===== src/rtl/median_pkg.sv =====
// Shared definitions for the median_sort_n order-statistic filter:
// FSM state encoding, default geometry and the rank clamp helper.
package median_pkg;

    // Frame phases: collect samples, sort in place, present the result
    typedef enum logic [1:0] {
        LOAD = 2'd0,
        SORT = 2'd1,
        OUT  = 2'd2
    } state_t;

    // Default window length (odd, >= 3) and sample width
    localparam int DEFAULT_N      = 9;
    localparam int DEFAULT_DATA_W = 8;

    // Requested ranks past the end of the window select the maximum
    function automatic int unsigned clamp_rank(input int unsigned rank, input int unsigned n);
        return (rank >= n) ? (n - 1) : rank;
    endfunction

endpackage


===== src/rtl/cmp_swap.sv =====
// Combinational compare-exchange cell used by the odd-even transposition sort.
// The pair is swapped only when the lower-index value is strictly larger, so
// equal values keep their order.
module cmp_swap
    import median_pkg::*;
#(
    parameter int DATA_W = DEFAULT_DATA_W
) (
    input  logic [DATA_W-1:0] a,
    input  logic [DATA_W-1:0] b,
    output logic [DATA_W-1:0] lo,
    output logic [DATA_W-1:0] hi
);

    logic swap;

    assign swap = (a > b);
    assign lo   = swap ? b : a;
    assign hi   = swap ? a : b;

endmodule


===== src/rtl/median_sort_n.sv =====
// Parametrised order-statistic filter.
// Collects N unsigned samples over a ready/valid port, sorts them in place
// with one odd-even transposition pass per clock, then presents the selected
// rank (latched with the first sample of the frame) on a ready/valid port.
// Optional feature macro: MEDIAN_SORT_MINMAX_EN adds out_min / out_max.
module median_sort_n
    import median_pkg::*;
#(
    parameter  int N      = DEFAULT_N,
    parameter  int DATA_W = DEFAULT_DATA_W,
    localparam int RANK_W = $clog2(N)
) (
    input  logic              clk,
    input  logic              rst,
    input  logic              in_valid,
    input  logic [DATA_W-1:0] in,
    output logic              in_ready,
    input  logic [RANK_W-1:0] rank_sel,
    output logic              out_valid,
    input  logic              out_ready,
    output logic [DATA_W-1:0] out
`ifdef MEDIAN_SORT_MINMAX_EN
    ,
    output logic [DATA_W-1:0] out_min,
    output logic [DATA_W-1:0] out_max
`endif
);

    // Compare-exchange cells: floor(N/2) is enough for both pass parities
    localparam int                PAIRS    = N / 2;
    localparam logic [RANK_W-1:0] LAST_IDX = RANK_W'(N - 1);

    state_t            state;
    logic [RANK_W-1:0] sample_cnt;
    logic [RANK_W-1:0] pass_cnt;
    logic [RANK_W-1:0] rank_q;
    logic              in_ready_q;
    logic              out_valid_q;
    logic [DATA_W-1:0] out_q;
`ifdef MEDIAN_SORT_MINMAX_EN
    logic [DATA_W-1:0] out_min_q;
    logic [DATA_W-1:0] out_max_q;
`endif

    logic [DATA_W-1:0] win      [N];
    logic [DATA_W-1:0] win_next [N];

    logic [DATA_W-1:0] pair_a  [PAIRS];
    logic [DATA_W-1:0] pair_b  [PAIRS];
    logic [DATA_W-1:0] pair_lo [PAIRS];
    logic [DATA_W-1:0] pair_hi [PAIRS];

    logic odd_pass;
    logic last_pass;
    logic last_sample;
    logic accept;

    assign odd_pass    = pass_cnt[0];
    assign last_pass   = (pass_cnt == LAST_IDX);
    assign last_sample = (sample_cnt == LAST_IDX);
    // in_ready_q is only ever set while in LOAD, so it doubles as the LOAD flag
    assign accept      = in_valid && in_ready_q;

    // Even passes pair (0,1),(2,3)..; odd passes pair (1,2),(3,4)..
    // With N odd, the highest odd-pass pair is (N-2, N-1), so 2k+2 stays in range.
    for (genvar k = 0; k < PAIRS; k++) begin : g_pair
        assign pair_a[k] = odd_pass ? win[2*k+1] : win[2*k];
        assign pair_b[k] = odd_pass ? win[2*k+2] : win[2*k+1];

        cmp_swap #(
            .DATA_W (DATA_W)
        ) u_cmp_swap (
            .a  (pair_a[k]),
            .b  (pair_b[k]),
            .lo (pair_lo[k]),
            .hi (pair_hi[k])
        );
    end

    // Window contents after applying the current pass; untouched slots pass through
    always_comb begin
        // NOTE: every slot gets a default before the conditional writes, so no latch is inferred.
        for (int i = 0; i < N; i++) begin
            win_next[i] = win[i];
        end
        for (int k = 0; k < PAIRS; k++) begin
            if (odd_pass) begin
                win_next[2*k+1] = pair_lo[k];
                win_next[2*k+2] = pair_hi[k];
            end else begin
                win_next[2*k]   = pair_lo[k];
                win_next[2*k+1] = pair_hi[k];
            end
        end
    end

    // Window registers: shift in on accept, rewrite in place during SORT
    always_ff @(posedge clk) begin
        if (rst) begin
            // NOTE: the window is a register array, not RAM, and is cleared on reset so a frame never sees stale data.
            for (int i = 0; i < N; i++) begin
                win[i] <= '0;
            end
        end else if (accept) begin
            for (int i = 0; i < N - 1; i++) begin
                win[i] <= win[i+1];
            end
            win[N-1] <= in;
        end else if (state == SORT) begin
            for (int i = 0; i < N; i++) begin
                win[i] <= win_next[i];
            end
        end
    end

    // Frame FSM with counters, rank latch and registered handshake outputs
    always_ff @(posedge clk) begin
        // NOTE: state registers use non-blocking assignments so every update sees pre-edge values.
        if (rst) begin
            state       <= LOAD;
            sample_cnt  <= '0;
            pass_cnt    <= '0;
            rank_q      <= '0;
            in_ready_q  <= 1'b1;
            out_valid_q <= 1'b0;
            out_q       <= '0;
`ifdef MEDIAN_SORT_MINMAX_EN
            out_min_q   <= '0;
            out_max_q   <= '0;
`endif
        end else begin
            case (state)
                LOAD: begin
                    if (accept) begin
                        if (sample_cnt == '0) begin
                            rank_q <= RANK_W'(clamp_rank(32'(rank_sel), N));
                        end
                        if (last_sample) begin
                            state      <= SORT;
                            sample_cnt <= '0;
                            pass_cnt   <= '0;
                            in_ready_q <= 1'b0;
                        end else begin
                            sample_cnt <= sample_cnt + RANK_W'(1);
                        end
                    end
                end

                SORT: begin
                    if (last_pass) begin
                        // Capture from the final pass so the result is valid on entry to OUT
                        state       <= OUT;
                        pass_cnt    <= '0;
                        out_valid_q <= 1'b1;
                        out_q       <= win_next[rank_q];
`ifdef MEDIAN_SORT_MINMAX_EN
                        out_min_q   <= win_next[0];
                        out_max_q   <= win_next[N-1];
`endif
                    end else begin
                        pass_cnt <= pass_cnt + RANK_W'(1);
                    end
                end

                OUT: begin
                    if (out_valid_q && out_ready) begin
                        state       <= LOAD;
                        sample_cnt  <= '0;
                        pass_cnt    <= '0;
                        out_valid_q <= 1'b0;
                        in_ready_q  <= 1'b1;
                    end
                end

                default: begin
                    state       <= LOAD;
                    sample_cnt  <= '0;
                    pass_cnt    <= '0;
                    out_valid_q <= 1'b0;
                    in_ready_q  <= 1'b1;
                end
            endcase
        end
    end

    // Handshake outputs are forced idle while reset is held
    assign in_ready  = in_ready_q && !rst;
    assign out_valid = out_valid_q && !rst;
    assign out       = rst ? '0 : out_q;
`ifdef MEDIAN_SORT_MINMAX_EN
    assign out_min   = rst ? '0 : out_min_q;
    assign out_max   = rst ? '0 : out_max_q;
`endif

endmodule


===== config.mk =====
export PLATFORM = asap7
export DESIGN_NAME = median_sort_n
export DESIGN_NICKNAME = d
export VERILOG_FILES = /design/src/rtl/median_pkg.sv /design/src/rtl/cmp_swap.sv /design/src/rtl/median_sort_n.sv
export SDC_FILE = /design/constraint.sdc
export NUM_CORES = 1
export LEC_CHECK = 0
export ABC_CLOCK_PERIOD_IN_PS = 1000
export BUFFER_PORTS_ARGS = -buffer_cell BUFx2_ASAP7_75t_R
export CORE_MARGIN = 2
export CORE_UTILIZATION = 35
export CORNER = BC
export CTS_BUF_LIST = BUFx8_ASAP7_75t_R
export DETAILED_ROUTE_END_ITERATION = 10
export MAX_ROUTING_LAYER = M5
export PLACE_DENSITY = 0.52
export REMOVE_ABC_BUFFERS = 1
export SLEW_MARGIN = 20
export SYNTH_ARGS = -nofsm -noshare
export SYNTH_HDL_FRONTEND = slang
export SYNTH_SLANG_ARGS = --single-unit

===== constraint.sdc =====
# times in ps, capacitances in fF
create_clock -name clk -period 1000 [get_ports clk]
set_input_delay 50 -clock clk [delete_from_list [all_inputs] [get_ports clk]]
set_output_delay 50 -clock clk [all_outputs]
set_load 1 [all_outputs]

==> impl_metrics.json, run 1 <==
{
  "worstPathRequired_ps": 1038,
  "totalPowerFinal_uw": 470,
  "cts_sinks": 96,
  "max_slew.worst_pin.slew_ps": 222,
  "cell_accounting_for_the_most_synthesized_area": "DFFHQNx1_ASAP7_75t_R",
  "reg2reg_depth": 11,
  "wire_per_inst_microns": 3.22,
  "core_area_sq_um": 413,
  "avgViaCountPerCell": 9.07,
  "dp_hpwl_microns": 2910,
  "hold_path_startpoint": "in[3]",
  "post-synth-top-count-cell": "AO21x1_ASAP7_75t_R",
  "setup_violations": 0,
  "async_reset_ff_share_pct": 0,
  "sort_of_element_at_the_end_of_the_critical_path": "register",
  "powerDensity_nw_per_um2": 3220,
  "fin_tns_setup_ps": 0,
  "initial_core_util_pct": 35.5,
  "post_cts.resized_instances": 0,
  "swShare_pct": 37.7,
  "design.die.area_sq_um": 599,
  "grt_use_total_pct": 10.9,
  "max_stage_delay_ps": 92,
  "hold_path.class": "input pin to register",
  "power.static_leakage_uw": 0.0943,
  "worst_ir_drop_vdd_mv": 0.906,
  "min_path_cells": 2,
  "ctsHtreeMaxLevel": 3,
  "synth_area_leaders": "DFFHQNx1_ASAP7_75t_R, AO21x1_ASAP7_75t_R, AND2x2_ASAP7_75t_R",
  "fp.dieH_microns": 24.5,
  "status": "completed",
  "portBuffers": 25,
  "synth_seq_cells": 96,
  "fin_crit_period_ps": 594,
  "timing.critical_path.slowest_stage_cell": "DFFHQNx3_ASAP7_75t_R",
  "cts_buffers": 9,
  "drv.max_cap_violation_count": 0,
  "count_of_buffering_cells_on_the_critical_path_with_inverters_included": 2,
  "remaining_global_route_overflow": 0,
  "report.final.hold_viol_count": 0,
  "gate_count_of_the_mapped_netlist": 1231,
  "floorplan.io_pins": 26,
  "yosysSeqAreaShare_pct": 19.1,
  "tritoncts": "done",
  "fmax_mhz": 1680,
  "worst-r2r-setup-slack_ps": 406,
  "cts_setup_buffers": 0,
  "final.setup_skew_ps": 4.48,
  "synth_area_sq_um": 147,
  "comb_power_share_pct": 41.8,
  "critical_path_class": "register to register",
  "grt_setup_unrepaired": "false",
  "critPathArrivalTime_ps": 632,
  "crit_path_max_fanout": 75,
  "final_design_area_no_fill_sq_um": 146,
  "global_route_wire_length_before_repair_microns": 6220,
  "finish.net_count": 1176,
  "syn2layout_area_growth_pct": -0.616,
  "holdBufCountCts": 0,
  "cell_total_after_placement": 1297,
  "detailedRoute.firstPassIterationCount": 4,
  "report.final.slew_viol_count": 0,
  "floorplan.rows": 75,
  "switchingPower_uw": 177,
  "whs_endpoint": "win[0][67]",
  "ctsLongestPathBuffers": 2,
  "sequence_of_cells_on_the_critical_path": "INVx3 > BUFx3 > AO21x1 > XNOR2x2 > AND5x1 > AND2x2 > AO21x1 > AO221x1 > AO221x1 > AND3x1 > OA31x2",
  "synth_cell_count_leaders": "AO21x1_ASAP7_75t_R, INVx1_ASAP7_75t_R, AND2x2_ASAP7_75t_R",
  "postRouteAntennaNets": 0,
  "rr_endpoint": "out_q[1]",
  "gpl.final_weighted_congestion": 0.646,
  "initialDrtViolationCount": 347,
  "cts.clk_slew.worst_paths_ps": 20,
  "internal_power_uw": 293,
  "rel_slew_slack_pct": 30.5,
  "crit_family": "compound AO/OA/AOI/OAI gates",
  "final_layout_size_suffix_gt1_share_pct": 35.2,
  "synthesis.area_per_instance_sq_um": 0.119,
  "worstSetupPathDepth": 11,
  "synthFlopType": "DFFHQNx1_ASAP7_75t_R",
  "synth.lib_cells_used.distinct": 47,
  "portion_of_total_power_attributed_to_the_clock_network_pct": 23.0,
  "grt_start_max_net_pins": 92,
  "reg2reg_from": "pass_cnt[0]",
  "clock_tree.root_cell": "BUFx8_ASAP7_75t_R",
  "worstSkewPairLatency_ps": 46,
  "n_fill_cell": 2043,
  "routed_wl_microns": 4240,
  "vias": 11900,
  "drt_drc_violations_left": 0,
  "synth.top_cell.area_share_pct": 19.1,
  "grt_pass1_vias": 10500,
  "layout_worst_path_cycle_share_pct": 59.4,
  "layoutNonFillerInstCount": 1315,
  "floorplan.die.width_microns": 24.5,
  "ys_warn_count": 1,
  "worst_setup_path_start_kind": "register",
  "power_frac_seq_pct": 35.2,
  "diodes": 0,
  "dpl_cell_area_sq_um": 143
}
## registers in the layout (all words and copies together) (netlist names)
register	count
out_valid_q	1
out_q	8
pass_cnt	4
in_ready_q	1
win	72
state	2
rank_q	4
sample_cnt	4
## per-stage QoR
| stage | setup slack, ps | utilization (%) | hold slack (ps) |
|---|---|---|---|
| 2_1_floorplan | 148 | - | 37.4 |
| 3_3_place_gp | 448 | 34.6 | 39.8 |
| 3_5_place_dp | 440 | 34.6 | 40.1 |
| 4_1_cts | 442 | 35.2 | 16.4 |
| 5_1_grt | 382 | 35.3 | 15.8 |
| 6_report | 406 | 35.3 | 18.0 |
## cell families after synthesis
logic type / count (synthesis) / synth area share (%)
buf+inv: 218 / 10.0
xor+xnor: 44 / 4.83
flops: 96 / 19.1
simple gates: 386 / 24.2
compound gates: 487 / 41.9
## worst reg2reg max path: cells and delay by family, from the launching register on
| kind | cells | stage delay (ps) |
|---|---|---|
| compound gates | 5 | 207 |
| xor+xnor | 1 | 21 |
| simple gates | 3 | 80 |
| flops | 1 | 92 |
| buf+inv | 2 | 187 |
## worst max path at each step
stage / start / to / slack [ps]
finish: pass_cnt[0] / out_q[1] / 406
floorplan: pass_cnt[0] / out_q[3] / 148
global route: pass_cnt[0] / out_q[1] / 382
CTS: pass_cnt[0] / out_q[6] / 442
global placement: pass_cnt[0] / out_q[6] / 448
detailed placement: pass_cnt[0] / out_q[6] / 440
## layout by cell type (no fill, tap or decap), types with 4 or more instances in the layout
| cell type | n |
|---|---|
| OA211x2_ASAP7_75t_R | 59 |
| XNOR2x2_ASAP7_75t_R | 36 |
| AO21x1_ASAP7_75t_R | 109 |
| AO22x1_ASAP7_75t_R | 7 |
| OR2x2_ASAP7_75t_R | 17 |
| AO222x2_ASAP7_75t_R | 18 |
| OAI22x1_ASAP7_75t_R | 7 |
| AOI22x1_ASAP7_75t_R | 4 |
| AOI211x1_ASAP7_75t_R | 18 |
| AOI221x1_ASAP7_75t_R | 14 |
| AO221x1_ASAP7_75t_R | 34 |
| NAND2x1_ASAP7_75t_R | 66 |
| BUFx8_ASAP7_75t_R | 11 |
| AO32x1_ASAP7_75t_R | 20 |
| AND3x1_ASAP7_75t_R | 59 |
| NOR3x1_ASAP7_75t_R | 5 |
| OA21x2_ASAP7_75t_R | 67 |
| DFFHQNx1_ASAP7_75t_R | 95 |
| XOR2x2_ASAP7_75t_R | 6 |
| OR4x1_ASAP7_75t_R | 14 |
| AND4x1_ASAP7_75t_R | 18 |
| OAI21x1_ASAP7_75t_R | 25 |
| AO21x2_ASAP7_75t_R | 5 |
| OA31x2_ASAP7_75t_R | 17 |
| AND5x1_ASAP7_75t_R | 6 |
| OA222x2_ASAP7_75t_R | 12 |
| AO211x2_ASAP7_75t_R | 10 |
| OR3x1_ASAP7_75t_R | 49 |
| OA33x2_ASAP7_75t_R | 4 |
| BUFx2_ASAP7_75t_R | 25 |
| AOI21x1_ASAP7_75t_R | 52 |
| INVx1_ASAP7_75t_R | 106 |
| NOR2x1_ASAP7_75t_R | 40 |
| AND2x2_ASAP7_75t_R | 102 |
## routing by layer
metal | track usage (%) | wire (microns) | vias to the layer above | part of all wire [%]
M7 | - | 0 | - | 0
M6 | - | 0 | 0 | 0
M5 | 1.46 | 61 | 0 | 1.4
M4 | 1.86 | 345 | 35 | 8.1
M3 | 16.8 | 2060 | 637 | 49
M2 | 20.2 | 1770 | 6857 | 42
M1 | - | - | 4395 | -
## power groups by stage
stage               registers, uW  clock network, uW  logic [uW]
detailed placement            170                  0         194
global placement              170                  0         194
CTS                           166                110         195
floorplan                     167                  0         168
finish                        165                108         196
global route                  166                114         203
## final cells by class
cell class / count / area [sq um] / share of cell area (%)
multi-input combinational: 917 / 104 / 71.3
clock buffer: 11 / 1.92 / 1.32
timing repair buffer: 31 / 2.52 / 1.73
sequential: 96 / 28.0 / 19.2
clock inverter: 5 / 0.306 / 0.210
tap: 150 / 4.37 / 3.00
inverter: 105 / 4.62 / 3.17
Power figures use the tool's default switching activity.
==> run 2, diff against run 1 <==
--- a/config.mk
+++ b/config.mk
@@ -5,7 +5,7 @@
 export SDC_FILE = /design/constraint.sdc
 export NUM_CORES = 1
 export LEC_CHECK = 0
-export ABC_CLOCK_PERIOD_IN_PS = 1000
+export ABC_CLOCK_PERIOD_IN_PS = 590
 export BUFFER_PORTS_ARGS = -buffer_cell BUFx2_ASAP7_75t_R
 export CORE_MARGIN = 2
 export CORE_UTILIZATION = 35
==> constraint.sdc (replaced) <==
# times in ps, capacitances in fF
create_clock -name clk -period 590 [get_ports clk]
set_input_delay 29.5 -clock clk [delete_from_list [all_inputs] [get_ports clk]]
set_output_delay 29.5 -clock clk [all_outputs]
set_load 1 [all_outputs]
==> run 2 against run 1 <==
  * Global-route usage barely moved
  * Flip-flop and latch count did not move
  * Combinational power rose by 72%
  * Clock skew fell by 0.41 ps
  * Wire length barely moved
  * Fmax rose by 16%
  * Critical path type unchanged
  * Critical endpoint is now out_q[6]
  * Largest cell class unchanged
==> impl_metrics.json, run 2 (synthesis gave the netlist of run 1 again) <==
{
  "whs_endpoint": "win[0][71]",
  "drv.max_cap_violation_count": 0,
  "rel_slew_slack_pct": 39.6,
  "max_slew.worst_pin.slew_ps": 193,
  "diodes": 0,
  "wl_m4_microns": 312,
  "global_route_wire_length_before_repair_microns": 6180,
  "detail_route.wirelength.m2_microns": 1850,
  "power.static_leakage_uw": 0.0962,
  "vias": 12000,
  "initial_core_util_pct": 35.5,
  "largestRegisters": "win (72), out_q (8)",
  "sort_of_element_at_the_end_of_the_critical_path": "register",
  "hold_path_startpoint": "in[7]",
  "layoutNonFillerInstCount": 1330,
  "cell_total_after_placement": 1304,
  "timing.critical_path.slowest_stage_cell": "DFFHQNx3_ASAP7_75t_R",
  "syn2layout_area_growth_pct": 0.597,
  "rr_endpoint": "out_q[6]",
  "initialDrtViolationCount": 354,
  "postRouteAntennaNets": 0,
  "cts_buffers": 9,
  "hold_ws_ps": 3.68,
  "powerDensity_nw_per_um2": 5440,
  "worstSkewPairLatency_ps": 46,
  "drt_drc_violations_left": 0,
  "floorplan.die.width_microns": 24.5,
  "max_stage_delay_ps": 53,
  "critical_path_class": "register to register",
  "fmax_mhz": 1950,
  "cts_sinks": 96,
  "cts.clk_slew.worst_paths_ps": 17,
  "final.setup_skew_ps": 4.07,
  "number_of_flip_flops_under_the_largest_register_name": 72,
  "grt_start_max_net_pins": 118,
  "routed_wl_microns": 4230,
  "ctsHtreeMaxLevel": 3,
  "cts_setup_buffers": 0,
  "count_of_buffering_cells_on_the_critical_path_with_inverters_included": 3,
  "grt_setup_unrepaired": "false",
  "fin_crit_period_ps": 514,
  "floorplan.rows": 75,
  "reg2reg_from": "pass_cnt[0]",
  "reg2reg_depth": 13,
  "design.die.area_sq_um": 599,
  "crit_family": "compound AO/OA/AOI/OAI gates",
  "registers.top_by_ff_count": "win",
  "avgViaCountPerCell": 9.02,
  "layout.cells.most_common_list": "AO21x1_ASAP7_75t_R, INVx1_ASAP7_75t_R, AND2x2_ASAP7_75t_R",
  "final_layout_size_suffix_gt1_share_pct": 36.2,
  "grt_pass1_vias": 10500,
  "layout.cells.most_common": "AO21x1_ASAP7_75t_R",
  "portBuffers": 25,
  "dp_hpwl_microns": 2940,
  "min_path_cells": 2,
  "preCtsSetupSlack_ps": 118,
  "tritoncts": "done",
  "remaining_global_route_overflow": 0,
  "setup_violations": 0,
  "detailedRoute.firstPassIterationCount": 4,
  "report.final.hold_viol_count": 0,
  "minimum_setup_slack_in_the_final_design_ps": 76.0,
  "sequence_of_cells_on_the_critical_path": "BUFx6f > BUFx16f > AND2x2 > AO21x2 > XNOR2x2 > OR5x1 > AO221x1 > AO21x1 > BUFx3 > AOI211x1 > AO221x1 > AO32x1 > OA31x2",
  "report.final.slew_viol_count": 0,
  "grt_use_total_pct": 10.8,
  "ctsLongestPathBuffers": 2,
  "wire_per_inst_microns": 3.18,
  "final_design_area_no_fill_sq_um": 147,
  "n_fill_cell": 2041,
  "worstPathRequired_ps": 628,
  "worst_setup_path_start_kind": "register",
  "timing.critical_path.mode_cell": "AO221x1_ASAP7_75t_R",
  "status": "completed",
  "hold_path.class": "input pin to register",
  "m3_wirelength_microns": 2010,
  "crit_path_max_fanout": 60,
  "worst_ir_drop_vdd_mv": 1.52,
  "critPathArrivalTime_ps": 552,
  "core_area_sq_um": 413,
  "dpl_cell_area_sq_um": 144,
  "fp.dieH_microns": 24.5,
  "clock_tree.root_cell": "BUFx8_ASAP7_75t_R",
  "totalPowerFinal_uw": 802,
  "layout_worst_path_cycle_share_pct": 87.1,
  "worst-r2r-setup-slack_ps": 76,
  "finish.net_count": 1191,
  "gpl.final_weighted_congestion": 0.660,
  "floorplan.io_pins": 26
}
[run 2: changes by cell type in the layout (fill, tap and decap cells not counted), moves of 2 or more]
cell / previous run / this run
BUFx2_ASAP7_75t_R: 25 / 32
BUFx3_ASAP7_75t_R: 3 / 9
BUFx8_ASAP7_75t_R: 11 / 9
INVx1_ASAP7_75t_R: 106 / 104
INVx2_ASAP7_75t_R: 2 / 0
INVx3_ASAP7_75t_R: 1 / 3
INVx4_ASAP7_75t_R: 0 / 2
INVx6_ASAP7_75t_R: 0 / 2
[run 2: power by group]
part           leakage [uW]  internal [uW]  switching (uW)
logic                0.0787            153             184
clock network       0.00189           78.0             109
registers            0.0157            257            22.0
total                0.0962            488             315
[run 2: final cells by class]
type	count	area (sq um)	area share [%]
Clock buffer	9	1.57	1.07
Clock inverter	7	0.875	0.593
Inverter	105	4.62	3.13
Multi-Input combinational cell	917	104	70.5
Sequential cell	96	28.0	19.0
Tap cell	150	4.37	2.97
Timing Repair Buffer	46	4.08	2.77
[run 2: worst max-delay path by stage]
stage / from / to / slack, ps / cells past startpoint
final: pass_cnt[0] / out_q[6] / 76 / 13
after global routing: pass_cnt[0] / out_q[6] / 83 / 13
after CTS: pass_cnt[0] / out_q[6] / 119 / 12
after detailed placement: pass_cnt[0] / out_q[6] / 118 / 12
after global placement: pass_cnt[0] / out_q[6] / 118 / 12
after floorplan: pass_cnt[0] / out_q[3] / -262 / 10
[run 2: metrics by stage]
stage,TNS [ps],utilization (%)
floorplan,-14290,-
global placement,0,34.8
detailed placement,0,34.8
CTS,0,35.5
global route,0,35.7
finish,0,35.7
[run 2: what timing repair did]
action,in CTS,in global routing
endpoints found under the setup margin,0,0
resized for setup,0,0
endpoints found under the hold margin,7,0
hold buffers,7,0
[run 2: per-layer routing]
layer	share of wire, %	vias to the layer above	track usage [%]
M2	44	6879	21.0
M7	0	-	-
M6	0	0	-
M5	1.5	0	1.50
M4	7.4	40	1.37
M1	-	4427	-
M3	47	650	16.3
==> run 3, diff against run 2 <==
--- a/config.mk
+++ b/config.mk
@@ -6,7 +6,7 @@
 export NUM_CORES = 1
 export LEC_CHECK = 0
 export ABC_CLOCK_PERIOD_IN_PS = 590
-export BUFFER_PORTS_ARGS = -buffer_cell BUFx2_ASAP7_75t_R
+export BUFFER_PORTS_ARGS = -buffer_cell BUFx3_ASAP7_75t_R
 export CORE_MARGIN = 2
 export CORE_UTILIZATION = 35
 export CORNER = BC
==> run 3 against run 2 <==
  * Count of clock-buffer cells in the layout is 2 higher
  * Critical path depth is 1 lower
  * First-iteration DRC count is 20% lower
  * Critical path type unchanged
==> impl_metrics.json, run 3 (synthesis gave the netlist of run 1 again) <==
{
  "rel_slew_slack_pct": 44.0,
  "layout_worst_path_cycle_share_pct": 75.3,
  "diodes": 0,
  "layoutNonFillerInstCount": 1329,
  "ctsHtreeMaxLevel": 3,
  "postRouteAntennaNets": 0,
  "worstSkewPairLatency_ps": 46,
  "worst_ir_drop_vdd_mv": 1.46,
  "drt_drc_violations_left": 0,
  "floorplan.die.width_microns": 24.5,
  "fin_crit_period_ps": 444,
  "final_layout_size_suffix_gt1_share_pct": 35.9,
  "floorplan.rows": 75,
  "worst_setup_path_start_kind": "register",
  "post_cts.resized_instances": 0,
  "sort_of_element_at_the_end_of_the_critical_path": "register",
  "timing.critical_path.mode_cell": "AO21x1_ASAP7_75t_R",
  "registers.top_by_ff_count": "win",
  "grt_use_total_pct": 10.9,
  "report.final.hold_viol_count": 0,
  "hold_path.class": "input pin to register",
  "vias": 12000,
  "largestRegisters": "win (72), out_q (8)",
  "status": "completed",
  "final.setup_skew_ps": 3.72,
  "core_area_sq_um": 413,
  "fmax_mhz": 2250,
  "design.die.area_sq_um": 599,
  "timing.critical_path.slowest_stage_cell": "AO21x1_ASAP7_75t_R",
  "initialDrtViolationCount": 284,
  "critical_path_class": "register to register",
  "clock_tree.root_cell": "BUFx8_ASAP7_75t_R",
  "grt_pass1_vias": 10400,
  "worstPathRequired_ps": 633,
  "fp.dieH_microns": 24.5,
  "number_of_flip_flops_under_the_largest_register_name": 72,
  "cts_setup_buffers": 0,
  "tritoncts": "done",
  "detailedRoute.firstPassIterationCount": 4,
  "crit_path_max_fanout": 35,
  "drv.max_cap_violation_count": 0,
  "global_route_wire_length_before_repair_microns": 6230,
  "ctsLongestPathBuffers": 2,
  "setup_violations": 0,
  "cts_buffers": 9,
  "portBuffers": 25,
  "power.static_leakage_uw": 0.0960,
  "grt_setup_unrepaired": "false",
  "layout.cells.most_common": "AO21x1_ASAP7_75t_R",
  "critPathArrivalTime_ps": 487,
  "dpl_cell_area_sq_um": 144,
  "initial_core_util_pct": 35.5,
  "routed_wl_microns": 4270,
  "sequence_of_cells_on_the_critical_path": "BUFx3 > AND2x2 > AO21x1 > AO32x1 > AO21x1 > AO221x1 > AO21x1 > BUFx3 > AND2x2 > OA33x2 > OA211x2 > OA31x2",
  "layout.cells.most_common_list": "AO21x1_ASAP7_75t_R, INVx1_ASAP7_75t_R, AND2x2_ASAP7_75t_R",
  "max_stage_delay_ps": 57,
  "max_slew.worst_pin.slew_ps": 179,
  "avgViaCountPerCell": 9.04,
  "report.final.slew_viol_count": 0,
  "cts.clk_slew.worst_paths_ps": 18,
  "syn2layout_area_growth_pct": 0.338,
  "powerDensity_nw_per_um2": 5440,
  "finish.net_count": 1190,
  "gpl.final_weighted_congestion": 0.661,
  "cell_total_after_placement": 1305,
  "cts_sinks": 96,
  "wire_per_inst_microns": 3.21,
  "final_design_area_no_fill_sq_um": 147,
  "fin_tns_setup_ps": 0,
  "floorplan.io_pins": 26,
  "minimum_setup_slack_in_the_final_design_ps": 146,
  "dp_hpwl_microns": 2960,
  "grt_start_max_net_pins": 61,
  "preCtsSetupSlack_ps": 150,
  "remaining_global_route_overflow": 0
}
-- run 3: cell count changes in the layout (fill, tap and decap cells not counted), moves of 2 or more --
cell,before,now
BUFx3_ASAP7_75t_R,9,35
BUFx2_ASAP7_75t_R,32,8
INVx1_ASAP7_75t_R,104,107
BUFx8_ASAP7_75t_R,9,11
INVx6_ASAP7_75t_R,2,0
-- run 3: where the power goes --
group | switching [uW] | internal, uW
clock | 97.4 | 87.4
sequential | 22.1 | 257
combinational | 183 | 153
-- run 3: worst max-delay path: cells and delay by family, from the launching register on --
kind / cells / cell delay [ps]
AOI/OAI and AO/OA: 8 / 239
buffers and inverters: 2 / 71
DFF: 1 / 57
and+or+nand+nor: 2 / 52
-- run 3: per-stage QoR --
stage          hold WS, ps  util [%]  total power [uW]
3_3_place_gp          40.3      34.9               618
3_5_place_dp          40.2      34.9               618
6_report              3.99      35.6               800
4_1_cts               1.51      35.6               799
2_1_floorplan         25.8         -               568
5_1_grt               1.25      35.6               823
-- run 3: repair_timing --
| action | 4_1_cts | 5_1_grt |
|---|---|---|
| hold buffers | 8 | 0 |
| endpoints found under the setup margin | 0 | 0 |
| hold endpoints to repair | 8 | 0 |
-- run 3: worst paths after layout --
| kind | from | end | slack, ps | depth (start not counted) |
|---|---|---|---|---|
| setup / recovery | pass_cnt[0] | out_q[3] | 146 | 12 |
| hold / removal | rank_sel[3] | rank_q[3] | 4 | 2 |
| setup reg to reg | pass_cnt[0] | out_q[3] | 146 | 12 |
| hold reg to reg | in_ready_q | in_ready_q | 41 | 1 |
-- run 3: metal layers --
layer / vias to the layer above / GRT usage (%) / routed length [microns]
M1: 4424 / - / -
M2: 6855 / 21.3 / 1830
M3: 688 / 16.4 / 2030
M4: 46 / 1.38 / 332
M5: 0 / 1.60 / 72
M6: 0 / - / 0
M7: - / - / 0
-- run 3: cell type report --
cell class	instances	area (sq um)
fillers	2054	266
multi-input cells	917	104
flip-flops and latches	96	28.0
inverters	105	4.62
well taps	150	4.37
repair buffers	45	3.94
clock buffers	11	1.92
clock inverters	5	0.292
